[config.mk]
export PLATFORM = asap7
export DESIGN_NAME = dapuf_ctrl
export DESIGN_NICKNAME = d
export VERILOG_FILES = /design/src/rtl/dapuf_pkg.sv /design/src/rtl/dapuf_sync2.sv /design/src/rtl/dapuf_ctrl.sv
export SDC_FILE = /design/constraint.sdc
export NUM_CORES = 1
export LEC_CHECK = 0
export ABC_AREA = 1
export ABC_CLOCK_PERIOD_IN_PS = 263
export BUFFER_PORTS_ARGS = -buffer_cell BUFx3_ASAP7_75t_R
export CAP_MARGIN = 10
export CORE_ASPECT_RATIO = 0.75
export CORE_MARGIN = 2.5
export CORE_UTILIZATION = 46
export CORNER = TC
export CTS_CLUSTER_SIZE = 8
export DETAILED_ROUTE_END_ITERATION = 10
export PLACE_DENSITY = 0.79
export SYNTH_ARGS = -nofsm -noshare
export SYNTH_HDL_FRONTEND = slang
export SYNTH_SLANG_ARGS = --single-unit
[constraint.sdc]
# times in ps, capacitances in fF
create_clock -name clk -period 263 [get_ports clk]
set_clock_uncertainty 20 [all_clocks]
set_input_delay 52.6 -clock clk [delete_from_list [all_inputs] [get_ports clk]]
set_output_delay 52.6 -clock clk [all_outputs]
set_load 1 [all_outputs]
[src/rtl/dapuf_pkg.sv]
// Shared types and helpers for the DAPUF evaluation controller.
// Holds the FSM state encoding, the default challenge width and the
// majority/stability rules applied to the count of sampled ones.
package dapuf_pkg;

  localparam int CHAL_W_DEF = 64;

  typedef enum logic [1:0] {
    IDLE   = 2'd0,
    SETTLE = 2'd1,
    FIRE   = 2'd2,
    DONE   = 2'd3
  } state_t;

  // Majority vote: more than half of the n evaluations sampled a one.
  function automatic logic maj_bit(input int ones, input int n);
    return (ones > (n / 2));
  endfunction

  // Stable when every evaluation produced the same value.
  function automatic logic all_agree(input int ones, input int n);
    return ((ones == 0) || (ones == n));
  endfunction

endpackage

[src/rtl/dapuf_sync2.sv]
// Two-flop synchronizer for an asynchronous PUF output into the clk domain.
// Latency: 2 cycles from a stable input to q.
// Backpressure: none, free-running every cycle.
module dapuf_sync2 (
  input  logic clk,
  input  logic rst,
  input  logic d,
  output logic q
);

  logic meta;

  // Two back-to-back flops; only the second stage is consumed downstream.
  always_ff @(posedge clk) begin
    if (rst) begin
      meta <= 1'b0;
      q    <= 1'b0;
    end else begin
      meta <= d;
      q    <= meta;
    end
  end

endmodule

[src/rtl/dapuf_ctrl.sv]
// DAPUF initiator: takes a challenge, fires NUM_EVAL excite pulses, majority-votes the response.
// Latency: NUM_EVAL*(SETTLE_CYC+EVAL_CYC) cycles from accept edge to resp_valid.
// Backpressure: chal_ready only in IDLE; result held in DONE until resp_ready, excite kept low.
module dapuf_ctrl
  import dapuf_pkg::*;
#(
  parameter int CHAL_W     = CHAL_W_DEF,
  parameter int NUM_EVAL   = 15,
  parameter int SETTLE_CYC = 4,
  parameter int EVAL_CYC   = 8
) (
  input  logic                          clk,
  input  logic                          rst,
  input  logic                          chal_valid,
  output logic                          chal_ready,
  input  logic [CHAL_W-1:0]             chal_in,
  output logic [CHAL_W-1:0]             puf_challenge,
  output logic                          puf_exciteL,
  output logic                          puf_exciteR,
  input  logic                          puf_response,
  output logic                          resp_valid,
  input  logic                          resp_ready,
  output logic                          resp_bit,
  output logic [$clog2(NUM_EVAL+1)-1:0] resp_ones,
  output logic                          resp_stable,
  output logic                          busy
);

  localparam int CNT_W   = $clog2(NUM_EVAL + 1);
  localparam int CYC_MAX = (SETTLE_CYC > EVAL_CYC) ? SETTLE_CYC : EVAL_CYC;
  localparam int CYC_W   = $clog2(CYC_MAX + 1);

  state_t           state_q, state_nxt;
  logic [CYC_W-1:0] cyc_q;
  logic [CNT_W-1:0] eval_q;
  logic [CNT_W-1:0] ones_q;
  logic [CNT_W-1:0] ones_inc;
  logic             excite_q;
  logic             resp_s;
  logic             accept;
  logic             settle_end;
  logic             fire_end;
  logic             last_eval;

  dapuf_sync2 u_sync (
    .clk (clk),
    .rst (rst),
    .d   (puf_response),
    .q   (resp_s)
  );

  // Reset holds chal_ready low even though the state register already reads IDLE.
  assign chal_ready  = (state_q == IDLE) && !rst;
  assign busy        = (state_q != IDLE);
  assign resp_valid  = (state_q == DONE);
  assign puf_exciteL = excite_q;
  assign puf_exciteR = excite_q;
  assign ones_inc    = ones_q + CNT_W'(resp_s);

  // State register.
  always_ff @(posedge clk) begin
    if (rst) begin
      state_q <= IDLE;
    end else begin
      state_q <= state_nxt;
    end
  end

  // Next-state logic and phase-boundary strobes.
  always_comb begin
    state_nxt  = state_q;
    accept     = 1'b0;
    settle_end = 1'b0;
    fire_end   = 1'b0;
    last_eval  = 1'b0;
    case (state_q)
      IDLE: begin
        if (chal_valid && chal_ready) begin
          accept    = 1'b1;
          state_nxt = SETTLE;
        end
      end
      SETTLE: begin
        if (cyc_q == CYC_W'(SETTLE_CYC - 1)) begin
          settle_end = 1'b1;
          state_nxt  = FIRE;
        end
      end
      FIRE: begin
        if (cyc_q == CYC_W'(EVAL_CYC - 1)) begin
          fire_end = 1'b1;
          if (eval_q == CNT_W'(NUM_EVAL - 1)) begin
            last_eval = 1'b1;
            state_nxt = DONE;
          end else begin
            state_nxt = SETTLE;
          end
        end
      end
      DONE: begin
        if (resp_ready) begin
          state_nxt = IDLE;
        end
      end
      default: state_nxt = IDLE;
    endcase
  end

  // Datapath: challenge latch, phase/eval/ones counters, excite flop, result registers.
  always_ff @(posedge clk) begin
    if (rst) begin
      puf_challenge <= '0;
      excite_q      <= 1'b0;
      cyc_q         <= '0;
      eval_q        <= '0;
      ones_q        <= '0;
      resp_bit      <= 1'b0;
      resp_ones     <= '0;
      resp_stable   <= 1'b0;
    end else begin
      // Excite follows the upcoming state so it is high exactly in FIRE cycles.
      excite_q <= (state_nxt == FIRE);

      if (accept) begin
        puf_challenge <= chal_in;
        eval_q        <= '0;
        ones_q        <= '0;
      end

      if (accept || settle_end || fire_end) begin
        cyc_q <= '0;
      end else if ((state_q == SETTLE) || (state_q == FIRE)) begin
        cyc_q <= cyc_q + CYC_W'(1);
      end

      if (fire_end) begin
        ones_q <= ones_inc;
        eval_q <= eval_q + CNT_W'(1);
      end

      // Results latch once on DONE entry and persist after the handshake.
      if (last_eval) begin
        resp_ones   <= ones_inc;
        resp_bit    <= maj_bit(int'(ones_inc), NUM_EVAL);
        resp_stable <= all_agree(int'(ones_inc), NUM_EVAL);
      end
    end
  end

endmodule

[asap7_excerpts/config.mk]
# Excerpt of asap7/config.mk
# The design's config.mk overrides what is set with ?=.
export DONT_USE_CELLS          = *x1p*_ASAP7* *xp*_ASAP7*
export DONT_USE_CELLS          += SDF* ICG*
export IO_PLACER_H             ?= M4
export IO_PLACER_V             ?= M5
export PLACE_DENSITY ?= 0.60
export MIN_ROUTING_LAYER       ?= M2
export MIN_CLK_ROUTING_LAYER   ?= M4
export MAX_ROUTING_LAYER       ?= M7
[asap7_excerpts/tech.lef]
# Excerpt of asap7/lef/asap7_tech_1x_201209.lef
LAYER M2
  TYPE ROUTING ;
  DIRECTION HORIZONTAL ;
  WIDTH 0.018 ;
  PITCH 0.045 0.036 ;
END M2
LAYER M3
  TYPE ROUTING ;
  DIRECTION VERTICAL ;
  PITCH 0.036 ;
  WIDTH 0.018 ;
END M3
LAYER M4
  TYPE ROUTING ;
  DIRECTION HORIZONTAL ;
  PITCH 0.048 ;
  WIDTH 0.024 ;
END M4
LAYER M5
  TYPE ROUTING ;
  DIRECTION VERTICAL ;
  PITCH 0.048 ;
  WIDTH 0.024 ;
END M5
LAYER M6
  TYPE ROUTING ;
  DIRECTION HORIZONTAL ;
  PITCH 0.064 ;
  WIDTH 0.032 ;
END M6
LAYER M7
  TYPE ROUTING ;
  DIRECTION VERTICAL ;
  PITCH 0.064 ;
  WIDTH 0.032 ;
  TYPE ROUTING ;
  DIRECTION VERTICAL ;
END M7
# Excerpt of asap7/lef/asap7sc7p5t_28_R_1x_220121a.lef
SITE asap7sc7p5t
  CLASS CORE ;
  SIZE 0.054 BY 0.270 ;
END asap7sc7p5t
[asap7_excerpts/setRC.tcl]
# Excerpt of asap7/setRC.tcl
# kohm/um and fF/um, for estimates until the routed wires are extracted.
set_layer_rc -layer M2 -resistance 4.62311E-02 -capacitance 1.84542E-01
set_layer_rc -layer M3 -resistance 3.63251E-02 -capacitance 1.53955E-01
set_layer_rc -layer M4 -resistance 2.03083E-02 -capacitance 1.89434E-01
set_layer_rc -layer M5 -resistance 1.93005E-02 -capacitance 1.71593E-01
set_layer_rc -layer M6 -resistance 1.18619E-02 -capacitance 1.76146E-01
set_layer_rc -layer M7 -resistance 1.25311E-02 -capacitance 1.47030E-01
set_wire_rc -signal -resistance 3.23151E-02 -capacitance 1.73323E-01
set_wire_rc -clock -resistance 5.13971E-02 -capacitance 1.44549E-01
[asap7_excerpts/cells.lib]
/* Excerpt of the cell library that the flow read, with its values unchanged. It holds, for a
   selection of cell families, the type with the most instances after synthesis of run 1. Some cells
   of the worst setup path after synthesis of run 1 are included. Delay tables are given for some
   arcs of that path. All files have the units and conditions of the first. Other cells, attributes
   and tables are omitted. */
/* asap7/lib/NLDM/asap7sc7p5t_AO_RVT_TT_nldm_211120.lib.gz */
library (asap7sc7p5t_AO_RVT_TT_nldm_211120) {
  delay_model : table_lookup;
  capacitive_load_unit (1,ff);
  leakage_power_unit : "1pW";
  time_unit : "1ps";
  voltage_unit : "1V";
  nom_temperature : 25;
  nom_voltage : 0.7;
  operating_conditions (PVT_0P7V_25C) {
    process : 1;
    temperature : 25;
    voltage : 0.7;
  }
  cell (AO21x1_ASAP7_75t_R) {
    area : 0.08748;
    leakage_power () {
      value : 121.333;
    }
    pin (Y) {
      direction : output;
      function : "(A1 * A2) + (B)";
    }
    pin (A1) {
      direction : input;
      capacitance : 0.556025;
      rise_capacitance : 0.556025;
      fall_capacitance : 0.547479;
    }
    pin (A2) {
      direction : input;
      capacitance : 0.57002;
      rise_capacitance : 0.57002;
      fall_capacitance : 0.56961;
    }
    pin (B) {
      direction : input;
      capacitance : 0.570737;
      rise_capacitance : 0.56451;
      fall_capacitance : 0.570737;
    }
  }
}
/* asap7/lib/NLDM/asap7sc7p5t_INVBUF_RVT_TT_nldm_220122.lib.gz */
library (asap7sc7p5t_INVBUF_RVT_TT_nldm_211120) {
  lu_table_template (delay_template_7x7_x1) {
    variable_1 : input_net_transition;
    variable_2 : total_output_net_capacitance;
  }
  cell (INVx1_ASAP7_75t_R) {
    area : 0.04374;
    leakage_power () {
      value : 51.1588;
    }
    pin (Y) {
      direction : output;
      function : "!A";
      timing () {
        related_pin : "A";
        timing_sense : negative_unate;
        timing_type : combinational;
        cell_fall (delay_template_7x7_x1) {
          index_1 ("5, 10, 20, 40, 80, 160, 320");
          index_2 ("0.72, 1.44, 2.88, 5.76, 11.52, 23.04, 46.08");
          values ( \
            "6.00518, 8.39622, 13.0781, 22.4237, 41.1426, 78.379, 153.031", \
            "7.71302, 10.1596, 14.8368, 24.1492, 42.761, 80.0613, 154.617", \
            "10.1061, 13.3743, 18.4017, 27.697, 46.399, 83.5346, 158.105", \
            "13.269, 17.8226, 24.5832, 35.049, 53.655, 90.7296, 165.181", \
            "17.3575, 23.7179, 33.1966, 47.1425, 68.0362, 105.158, 179.514", \
            "22.5185, 31.2389, 44.3655, 63.7283, 92.1292, 134.491, 208.906", \
            "28.6074, 40.4989, 58.5851, 85.3283, 124.678, 182.428, 267.697" \
          );
        }
      }
    }
    pin (A) {
      direction : input;
      capacitance : 0.619928;
      rise_capacitance : 0.619928;
      fall_capacitance : 0.619647;
    }
  }
}
/* asap7/lib/NLDM/asap7sc7p5t_SEQ_RVT_TT_nldm_220123.lib */
library (asap7sc7p5t_SEQ_RVT_TT_nldm_220123) {
  cell (DFFHQNx1_ASAP7_75t_R) {
    area : 0.2916;
    leakage_power () {
      value : 229.737;
    }
    pin (QN) {
      direction : output;
      function : "IQN";
    }
    pin (CLK) {
      direction : input;
      capacitance : 0.474736;
      rise_capacitance : 0.474467;
      fall_capacitance : 0.474736;
    }
    pin (D) {
      direction : input;
      capacitance : 0.558822;
      rise_capacitance : 0.558822;
      fall_capacitance : 0.555706;
    }
    ff (IQN,IQNN) {
      clocked_on : "CLK";
      next_state : "!D";
    }
  }
}
/* asap7/lib/NLDM/asap7sc7p5t_SIMPLE_RVT_TT_nldm_211120.lib.gz */
library (asap7sc7p5t_SIMPLE_RVT_TT_nldm_211120) {
  lu_table_template (delay_template_7x7_x1) {
    variable_1 : input_net_transition;
    variable_2 : total_output_net_capacitance;
  }
  cell (AND3x1_ASAP7_75t_R) {
    area : 0.08748;
    leakage_power () {
      value : 100.76;
    }
    pin (Y) {
      direction : output;
      function : "(A * B * C)";
    }
    pin (A) {
      direction : input;
      capacitance : 0.589755;
      rise_capacitance : 0.589102;
      fall_capacitance : 0.589755;
    }
    pin (B) {
      direction : input;
      capacitance : 0.553015;
      rise_capacitance : 0.553015;
      fall_capacitance : 0.541101;
    }
    pin (C) {
      direction : input;
      capacitance : 0.55229;
      rise_capacitance : 0.55229;
      fall_capacitance : 0.539277;
    }
  }
  cell (AND3x2_ASAP7_75t_R) {
    area : 0.10206;
    pin (Y) {
      direction : output;
      function : "(A * B * C)";
      timing () {
        related_pin : "A";
        timing_sense : positive_unate;
        timing_type : combinational;
        cell_rise (delay_template_7x7_x1) {
          index_1 ("5, 10, 20, 40, 80, 160, 320");
          index_2 ("1.44, 2.88, 5.76, 11.52, 23.04, 46.08, 92.16");
          values ( \
            "26.8962, 31.1326, 38.1513, 50.4674, 73.7092, 119.483, 210.722", \
            "28.2226, 32.5626, 39.611, 51.8235, 75.1165, 120.817, 212.08", \
            "31.0709, 35.2807, 42.2934, 54.6271, 77.883, 123.658, 214.906", \
            "36.7671, 40.9843, 48.0089, 60.3513, 83.6053, 129.39, 220.644", \
            "45.1883, 49.5315, 56.6829, 69.2757, 92.564, 138.364, 229.634", \
            "56.9629, 61.4955, 68.6045, 81.1949, 104.723, 150.466, 242.074", \
            "72.672, 77.6638, 85.2566, 97.9025, 121.205, 167.017, 258.846" \
          );
        }
      }
    }
    pin (A) {
      direction : input;
      capacitance : 0.590458;
      rise_capacitance : 0.589166;
      fall_capacitance : 0.590458;
    }
    pin (B) {
      direction : input;
      capacitance : 0.550805;
      rise_capacitance : 0.550805;
      fall_capacitance : 0.539369;
    }
    pin (C) {
      direction : input;
      capacitance : 0.584114;
      rise_capacitance : 0.584114;
      fall_capacitance : 0.571866;
    }
  }
}
After elaboration in Yosys (flattened, before gate mapping)
Index checks and enable logic that the tools add are counted.
Word-level totals
  flip-flop bits (word level): 87
  bits in latches: 0
  memory bits (writable): 0
  memory bits (read-only): 0
  bits of input ports: 69
  output and inout port bits: 75
  logic and storage cells: 53
  memories: 0
Cells by class
  $add $sub $neg: 3
  multipliers: 0
  div/mod/pow operators: 0
  magnitude comparators: 1
  equality and inequality tests: 8
  shift operators: 0
  muxes and demuxes: 18
  bitwise logic cells: 0
  reduce and logical (&&, ||, !) cells: 12
Operator list (number)
  $mux W4: 3
  $mux W2: 5
  $mux W1: 9
  $add A4 B1 Y4 const B: 2
  $pmux W2 S4: 1
  $eq A2 B2 Y1 const B: 3
  $add A4 B1 Y4: 1
  $eq A4 B1 Y1 const B: 1
  $eq A4 B2 Y1 const B: 1
  $eq A4 B3 Y1 const B: 1
  $eq A4 B4 Y1 const B: 1
  $gt A4 B3 Y1 const B: 1
  $logic_not A4 Y1: 1
  $logic_or A1 B1 Y1: 4
  $reduce_bool A2 Y1: 2
  $eq A2 B1 Y1 const B: 1
  $logic_and A1 B1 Y1: 2
  $logic_not A2 Y1: 1
  $reduce_or A2 Y1: 1
  $logic_not A1 Y1: 1

Longest topological paths before layout
Gate-level depths: netlist of run 1.
  depth in word-level cells: 8
  depth in mapped cells: 8
  depth with buffers taken out: 8

Cells and area by module
From an unflattened synthesis of run 1, not the netlist that was laid out.
Unflattened totals
  cells, all modules: 429
  area, all modules: 54.019 µm²
By module, submodules not included
  dapuf_ctrl: times used 1, cells an instance 423, area each 53.042 µm², seq. area each 24.494 µm²
  dapuf_sync2: times used 1, cells an instance 6, area each 0.977 µm², seq. area each 0.583 µm²

Least setup slack after synthesis of run 1
OpenSTA, ideal clock, no wires.
  path kind: register to register
  start: reg state_q[1]
  end: reg resp_ones[0]
  setup time: 20.2 ps
  arrival time: 234.6 ps
  data required time: 222.8 ps
  path slack: -11.8 ps
  stages on the path, launching flop included: 8
  path buffers: 0
  period minus slack after synthesis: 274.8 ps
  path through: DFFHQNx1 > INVx1 > NAND2x1 > INVx2 > NAND2x2 > NOR2x2 > NAND2x1 > AND3x2
On the way
  longest elaborated chain between the ends: 2
Ends and longest elaborated chain
  start, declared: RTL line dapuf_ctrl.sv:33  | state_t state_q, state_nxt;
  start signal, assigned: RTL line dapuf_ctrl.sv:65  | state_q <= state_nxt;
  $eq A2 B2 Y1: RTL line dapuf_ctrl.sv:76  | case (state_q)
  $mux W1: RTL line dapuf_ctrl.sv:76
  end signal, assigned: RTL line dapuf_ctrl.sv:143  | resp_ones <= ones_inc;
  end, declared: RTL line dapuf_ctrl.sv:24  | output logic [$clog2(NUM_EVAL+1)-1:0] resp_ones,
Every way passes these cells.
A chain may end at the register's enable or synchronous reset.

Worst setup path after layout of run 1
  start: reg state_q[1]
  end: out chal_ready
On the way
  longest elaborated chain between the ends: 2
Ends and longest elaborated chain
  $logic_not A2 Y1: RTL line dapuf_ctrl.sv:53  | assign chal_ready = (state_q == IDLE) && !rst;
  $logic_and A1 B1 Y1: RTL line dapuf_ctrl.sv:53
  end, declared: RTL line dapuf_ctrl.sv:15  | output logic chal_ready,
Every way passes these cells.

The excerpt's cells in the synthesized netlist of run 1
Cells by type
  INVx1: number 89, area of all instances 3.893 µm²
  DFFHQNx1: number 86, area of all instances 25.078 µm²
  AND3x1: number 69, area of all instances 6.036 µm²
  AO21x1: number 60, area of all instances 5.249 µm²
  AND3x2: number 1, area of all instances 0.102 µm²
  types not in the excerpt (21): number 120, area of all instances 12.335 µm²
  total: number 425, area of all instances 52.692 µm²

Worst setup path after synthesis of run 1, arc by arc
OpenSTA, ideal clock, no wires.
Start of the path
  path kind: register to register
  clock arrival at the launching flip-flop: 0.0 ps
Arc by arc
  DFFHQNx1: arc CLK->QN, transitions rise->rise, input slew 0.0 ps, fanout 4, output load 4.50 fF, cell delay 65.4 ps, output arrival 65.4 ps
  INVx1: arc A->Y, transitions rise->fall, input slew 50.4 ps, fanout 1, output load 0.99 fF, cell delay 16.2 ps, output arrival 81.6 ps
  NAND2x1: arc B->Y, transitions fall->rise, input slew 18.0 ps, fanout 4, output load 3.87 fF, cell delay 25.9 ps, output arrival 107.6 ps
  INVx2: arc A->Y, transitions rise->fall, input slew 46.8 ps, fanout 5, output load 4.60 fF, cell delay 22.7 ps, output arrival 130.2 ps
  NAND2x2: arc A->Y, transitions fall->rise, input slew 25.5 ps, fanout 10, output load 8.72 fF, cell delay 32.6 ps, output arrival 162.8 ps
  NOR2x2: arc B->Y, transitions rise->fall, input slew 46.8 ps, fanout 4, output load 4.08 fF, cell delay 23.8 ps, output arrival 186.5 ps
  NAND2x1: arc B->Y, transitions fall->rise, input slew 25.3 ps, fanout 2, output load 1.61 fF, cell delay 19.0 ps, output arrival 205.5 ps
  AND3x2: arc A->Y, transitions rise->rise, input slew 22.0 ps, fanout 1, output load 0.56 fF, cell delay 29.1 ps, output arrival 234.6 ps
At the end point
  arrival time: 234.6 ps
  data required time: 222.8 ps
  path slack: -11.8 ps

==> impl_metrics.json, run 1 <==
{
  "core_area_um2": 110,
  "die-area_um2": 248,
  "fin_crit_sh_pct": 101,
  "p_per_area_nw_per_um2": 11100,
  "ys_top_cells_by_area": "DFFHQNx1 (48%), AND3x1 (11%), AO21x1 (10%), INVx1 (7.4%), NOR2x1 (3.2%)",
  "synth_top_area_share_pct": 47.6,
  "wl_m2_um": 505,
  "h-tree-depth": 3,
  "cp.required_ps": 190,
  "die_y_um": 14.3,
  "syn_inst": 425,
  "whs_ps": 3.02,
  "power_frac_comb_pct": 20.3,
  "worst_path_max_delay_cell": "DFFHQNx1",
  "ys_seq_area_share_pct": 47.6,
  "dp_hpwl_mm": 1.11,
  "ys_seq_elements": 86,
  "p_sw_share_pct": 25.6,
  "tns_ps": -6.68,
  "whs_endpoint": "puf_challenge[17]$_SDFFE_PP0P_",
  "grt_util_all_layers_pct": 7.20,
  "yosys.area.top_type": "DFFHQNx1",
  "timing.rr.end": "ones_q[1]$_SDFFE_PP0P_",
  "r2r_setup_slack_ps": 5,
  "worstPathArrival_ps": 194,
  "status": "complete, but fails checks",
  "clk_path_buf_depth": 2,
  "rows": 33,
  "path_class": "flop to output pin",
  "drtIter0Drc": 128,
  "route.m4.wl_um": 227,
  "syn_area_um2": 52.7,
  "p_int_w": 0.000649,
  "cts-root-buf": "BUFx4",
  "preCtsSetupSlack_ps": -2.74,
  "post-route-cell-area_um2": 78.4,
  "tightestPinTransition_ps": 76.2,
  "fin_crit_ps": 267,
  "clk_latency_ps": 65,
  "initial_core_util_pct": 48.0,
  "post_drt_wl_per_cell_um": 2.04,
  "hold_path.class": "input pin to flop",
  "via_per_inst": 6.16,
  "clkPwrFrac_pct": 31.3,
  "ir_drop_v": 0.00387,
  "failed_checks": "setup timing",
  "p_switching_w": 0.000223,
  "drtPass1Iterations": 4,
  "grt_pass1_vias": 4445,
  "max_cap_violations": 0,
  "drtAntennaViolNets": 0,
  "vias": 4711,
  "cts_tree": "built",
  "crit_fanout": 3,
  "grt_pass1_wl_mm": 2.29,
  "m3_wirelength_um": 723,
  "drt-total-wl_mm": 1.56,
  "yosys_warnings": 1,
  "synth.distinct_cells": 26,
  "crit_path_start": "state_q[1]$_SDFF_PP0_",
  "clkTransAtPathRegs_ps": 27,
  "syn_nets": 494,
  "cts_inserted_buffers": 9,
  "reg2reg_from": "state_q[0]$_SDFF_PP0_",
  "gr-total-overflow": 0,
  "end_kind": "output pin",
  "setup_slack_ps": -3.79,
  "drive_above_1_share_pct": 48.9,
  "r2r_cells": 7,
  "drc": 0,
  "finalMaxSlewViolations": 0,
  "pwr-share-seq_pct": 48.4,
  "die_w_um": 17.4,
  "placed_area_um2": 66.8,
  "fmax_ghz": 3.75,
  "cts_sinks": 86,
  "place_congestion": 0.557,
  "nets": 763,
  "slew_headroom_pct": 76.2,
  "synthToLayoutAreaGrowth_pct": 48.8,
  "place.port_buffers": 143,
  "cp-start-kind": "flop",
  "grt_max_degree": 34,
  "total_power_w": 0.000872,
  "rsz0062_at_grt": "yes",
  "setup_violations": 2,
  "hold_viol_final": 0,
  "hp-start": "chal_in[17]",
  "p_leak_nw": 78.5,
  "crit_path_cell_trace": "NAND2x2 -> NOR2x2 -> BUFx3",
  "syn_area_per_cell_um2": 0.124,
  "num_io_pins": 144,
  "min_path_cells": 3,
  "num_antenna_cells": 0,
  "slowest_delay_ps": 68
}
## metrics by stage
stage / util, % / cells
after global placement: 60.9 / 627
after floorplan: - / 425
after global routing: 71.5 / 765
final: 71.5 / 765
after CTS: 69.4 / 737
after detailed placement: 60.9 / 627
## critical path, delay by kind of cell, from the launching register on
| family | cells | cell delay [ps] |
|---|---|---|
| DFF | 1 | 68 |
| and+or+nand+nor | 2 | 39 |
| buffers and inverters | 1 | 21 |
## cells in the mapped netlist
| cell type | number |
|---|---|
| OR3x1 | 3 |
| AO21x2 | 10 |
| INVx1 | 89 |
| INVx2 | 2 |
| NAND2x1 | 14 |
| DFFHQNx1 | 86 |
| AND3x1 | 69 |
| OAI21x1 | 5 |
| BUFx3 | 6 |
| BUFx2 | 16 |
| NAND2x2 | 4 |
| OA21x2 | 7 |
| NOR3x1 | 2 |
| AND3x2 | 1 |
| AOI21x1 | 8 |
| NOR2x2 | 3 |
| XOR2x2 | 4 |
| NOR2x1 | 19 |
| AND2x4 | 1 |
| AND4x1 | 2 |
| AOI211x1 | 4 |
| BUFx6f | 2 |
| AO21x1 | 60 |
| AND2x2 | 6 |
| NAND3x1 | 1 |
| BUFx4f | 1 |
## registers in the layout, indices dropped and copies added (netlist names)
signal / flops
cyc_q: 4
eval_q: 4
ones_q: 4
puf_challenge: 64
puf_exciteL: 1
resp_bit: 1
resp_ones: 3
resp_stable: 1
state_q: 2
u_sync.meta: 1
u_sync.q: 1
## logic make-up (layout without fill, tap and decap cells)
kind of cell,after synthesis,count (layout),share of synthesized area (%)
AOI/OAI and AO/OA,94,94,17.5
xor gates and xnor gates,4,4,1.22
buffers and inverters,116,390,11.6
and+or+nand+nor,125,125,22.1
DFF,86,86,47.6
## layer usage
metal	GRT usage, %	share of wire, %
M4	4.47	15
M2	14.0	32
M3	13.6	46
M6	0	0
M7	0	0
M5	3.30	6.5
## placed cells by master, fill, tap and decap left out, drive strengths merged, types with 2 or more instances in the layout
master	n
OA21	7
BUF	295
DFFHQN	86
NAND2	18
AOI21	8
AO21	70
XOR2	4
NOR2	22
AND2	7
OR3	3
INV	94
AOI211	4
AND3	70
OAI21	5
NOR3	2
AND4	2
## worst max path at each step
stage | slack, ps | to
6_report | -4 | chal_ready
5_1_grt | -13 | resp_valid
4_1_cts | -6 | chal_ready
3_5_place_dp | -3 | puf_challenge[22]$_SDFFE_PP0P_
3_3_place_gp | 2 | puf_challenge[33]$_SDFFE_PP0P_
2_1_floorplan | -11 | resp_ones[0]$_SDFFE_PP0P_
## final cells by class
| cell class | count | area (um^2) |
|---|---|---|
| inverter | 91 | 4.05 |
| timing repair buffer | 283 | 23.4 |
| sequential | 86 | 25.1 |
| multi-input combinational | 223 | 21.6 |
| clock inverter | 4 | 0.598 |
| fill | 512 | 31.3 |
| tap | 66 | 1.92 |
| clock buffer | 12 | 1.68 |
## what timing repair did
item	4_1_cts	5_1_grt
setup endpoints to repair	29	33
hold buffers	93	26
hold endpoints to repair	65	26
setup buffers	1	2
gates resized for setup	3	6
pin swaps	2	4
## power groups by stage
stage | registers, W | clock network [W] | logic, W
after floorplan | 0.000438 | 0 | 0.0000777
after global placement | 0.000438 | 0 | 0.000143
after detailed placement | 0.000438 | 0 | 0.000145
after CTS | 0.000422 | 0.000277 | 0.000170
after global routing | 0.000423 | 0.000287 | 0.000186
final | 0.000422 | 0.000273 | 0.000177
No activity file was read; power rests on OpenSTA's default activity.
==> run 2: changes to the inputs <==
- ABC_AREA: 1 -> default
- PLACE_DENSITY: 0.79 -> 0.8
- REMOVE_ABC_BUFFERS: default -> 1
==> run 2 against run 1 <==
  * Critical endpoint is now eval_q[2]$_SDFFE_PP0P_
  * Maximum frequency fell by 1.5%
  * The run still ends with setup timing unresolved
  * First-iteration DRC count grew 22%
  * Largest cell class unchanged
  * Setup slack got worse by 4.1 ps
  * Final cell count is 4.3% lower
==> impl_metrics.json, run 2 <==
{
  "status": "complete, but fails checks",
  "failed_checks": "setup timing",
  "ys_seq_elements": 86,
  "ys.flop_type": "DFFHQNx1",
  "grt_util_all_layers_pct": 6.96,
  "largest_reg_flops": 64,
  "max_cap_violations": 0,
  "synth.distinct_cells": 30,
  "tightestPinTransition_ps": 149,
  "num_antenna_cells": 0,
  "clk_path_buf_depth": 2,
  "place_congestion": 0.556,
  "crit_fanout": 5,
  "p_per_area_nw_per_um2": 11100,
  "worst_path_max_delay_cell": "DFFHQNx1",
  "synthTopCellsByCount": "DFFHQNx1 (86), INVx1 (83), AND3x1 (75)",
  "rsz0062_at_grt": "yes",
  "core_area_um2": 108,
  "setup_slack_ps": -7.90,
  "final_cell_mix": "BUFx3 (170), BUFx2 (92), DFFHQNx1 (86), INVx1 (82), AND3x1 (75)",
  "synth_top_area_share_pct": 48.8,
  "critPathTopFamily": "simple AND/OR/NAND/NOR gates",
  "place.port_buffers": 143,
  "crit_path_cell_trace": "BUFx3 -> OR5x1 -> OR3x1 -> XOR2x2 -> AND3x1",
  "reg2reg_from": "state_q[1]$_SDFF_PP0_",
  "grt_pass1_wl_mm": 2.18,
  "gr-total-overflow": 0,
  "clk_latency_ps": 63,
  "grt_max_degree": 79,
  "die_y_um": 14.2,
  "setup_violations": 3,
  "r2r_setup_slack_ps": -8,
  "yosys_warnings": 1,
  "post-synth-top-count-cell": "DFFHQNx1",
  "crit_path_start": "state_q[1]$_SDFF_PP0_",
  "slowest_delay_ps": 61,
  "syn_inst": 413,
  "num_io_pins": 144,
  "post_drt_wl_per_cell_um": 2.04,
  "drive_above_1_share_pct": 48.3,
  "synthArstFlopShare_pct": 0,
  "ir_drop_v": 0.00368,
  "die-area_um2": 244,
  "finalMaxSlewViolations": 0,
  "rows": 33,
  "timing.rr.end": "eval_q[2]$_SDFFE_PP0P_",
  "path_buf_inv": 1,
  "dp_hpwl_mm": 1.04,
  "h-tree-depth": 3,
  "drtAntennaViolNets": 0,
  "initial_core_util_pct": 47.5,
  "cp-start-kind": "flop",
  "nets": 730,
  "cts_tree": "built",
  "layout_commonest_cell": "BUFx3",
  "r2r_cells": 5,
  "min_path_cells": 3,
  "cts_sinks": 86,
  "path_class": "flop to flop",
  "clkTransAtPathRegs_ps": 26,
  "whs_endpoint": "puf_challenge[51]$_SDFFE_PP0P_",
  "synthToLayoutAreaGrowth_pct": 47.0,
  "die_w_um": 17.2,
  "p_leak_nw": 78.6,
  "hp-start": "chal_in[51]",
  "largest_register": "puf_challenge",
  "drtPass1Iterations": 4,
  "drtIter0Drc": 156,
  "drt-total-wl_mm": 1.49,
  "drc": 0,
  "fill_cells": 506,
  "whs_ps": 1.69,
  "grt_pass1_vias": 4199,
  "ys_top_cells_by_area": "DFFHQNx1 (49%), AND3x1 (13%), AO21x1 (12%), INVx1 (7.1%), BUFx2 (2.6%)",
  "fin_crit_ps": 271,
  "syn_area_per_cell_um2": 0.125,
  "end_kind": "flop",
  "slew_headroom_pct": 53.5,
  "ys_seq_area_share_pct": 48.8,
  "preCtsSetupSlack_ps": -13.6,
  "cts-root-buf": "BUFx4",
  "fmax_ghz": 3.69,
  "hold_viol_final": 0,
  "via_per_inst": 6.25,
  "cp.required_ps": 297,
  "tns_ps": -18.0,
  "cts_inserted_buffers": 9,
  "worstPathArrival_ps": 305,
  "hold_path.class": "input pin to flop",
  "yosys.area.top_type": "DFFHQNx1",
  "fin_crit_sh_pct": 103,
  "vias": 4578,
  "syn_area_um2": 51.4
}
[run 2: power breakdown]
| group | internal (W) | switching, W | leakage, nW |
|---|---|---|---|
| Clock | 0.000111 | 0.000127 | 2.11 |
| Sequential | 0.000416 | 0.00000722 | 19.3 |
| Combinational | 0.000101 | 0.0000724 | 57.2 |
[run 2: tightest hold or removal path: cells and delay by family]
kind	cells	cell delay, ps
buffers and inverters	2	31
AOI/OAI and AO/OA	1	19
[run 2: routing by layer]
layer | track usage (%) | wire [um]
M3 | 12.5 | 635
M6 | 0 | 0
M5 | 2.06 | 76
M4 | 6.54 | 272
M2 | 13.3 | 505
M7 | 0 | 0
[run 2: metrics by stage]
step | utilization [%] | total power (W) | std cells | instance area (um^2)
CTS | 68.1 | 0.000831 | 709 | 73.8
finish | 69.8 | 0.000835 | 732 | 75.6
global placement | 61.1 | 0.000584 | 619 | 66.2
global route | 69.8 | 0.000859 | 732 | 75.6
floorplan | - | 0.000508 | 384 | 49.1
detailed placement | 61.1 | 0.000585 | 619 | 66.2
[run 2: kinds of logic (layout without fill, tap and decap cells)]
family          after synthesis  in the layout  synth area share (%)
compound gates               89             89                  16.2
xor+xnor                      9              9                  2.81
buf+inv                     112            365                  11.7
flops                        86             86                  48.8
simple gates                117            117                  20.6
[run 2: final cells by class]
type	instances	area (um^2)	share of cell area [%]
tap	66	1.92	2.55
inverter	83	3.65	4.82
timing repair buffer	266	22.5	29.8
sequential	86	25.1	33.2
multi-input combinational	215	20.7	27.3
clock buffer	14	1.59	2.10
clock inverter	2	0.146	0.193
[run 2: timing repair]
item / CTS / global route
resized for setup: 4 / 3
cloned: 0 / 0
hold endpoints to repair: 66 / 22
endpoints found under the setup margin: 7 / 62
setup buffers: 6 / 1
pin swaps: 4 / 2
hold buffers: 68 / 22
[run 2: worst max path at each step]
stage               cells after the start                     end  slack, ps
finish                                  5  eval_q[2]$_SDFFE_PP0P_         -8
global route                            4              chal_ready        -14
CTS                                     5  eval_q[2]$_SDFFE_PP0P_         -6
detailed placement                      5  eval_q[2]$_SDFFE_PP0P_        -14
global placement                        5  eval_q[2]$_SDFFE_PP0P_        -10
floorplan                               5  ones_q[1]$_SDFFE_PP0P_       -283
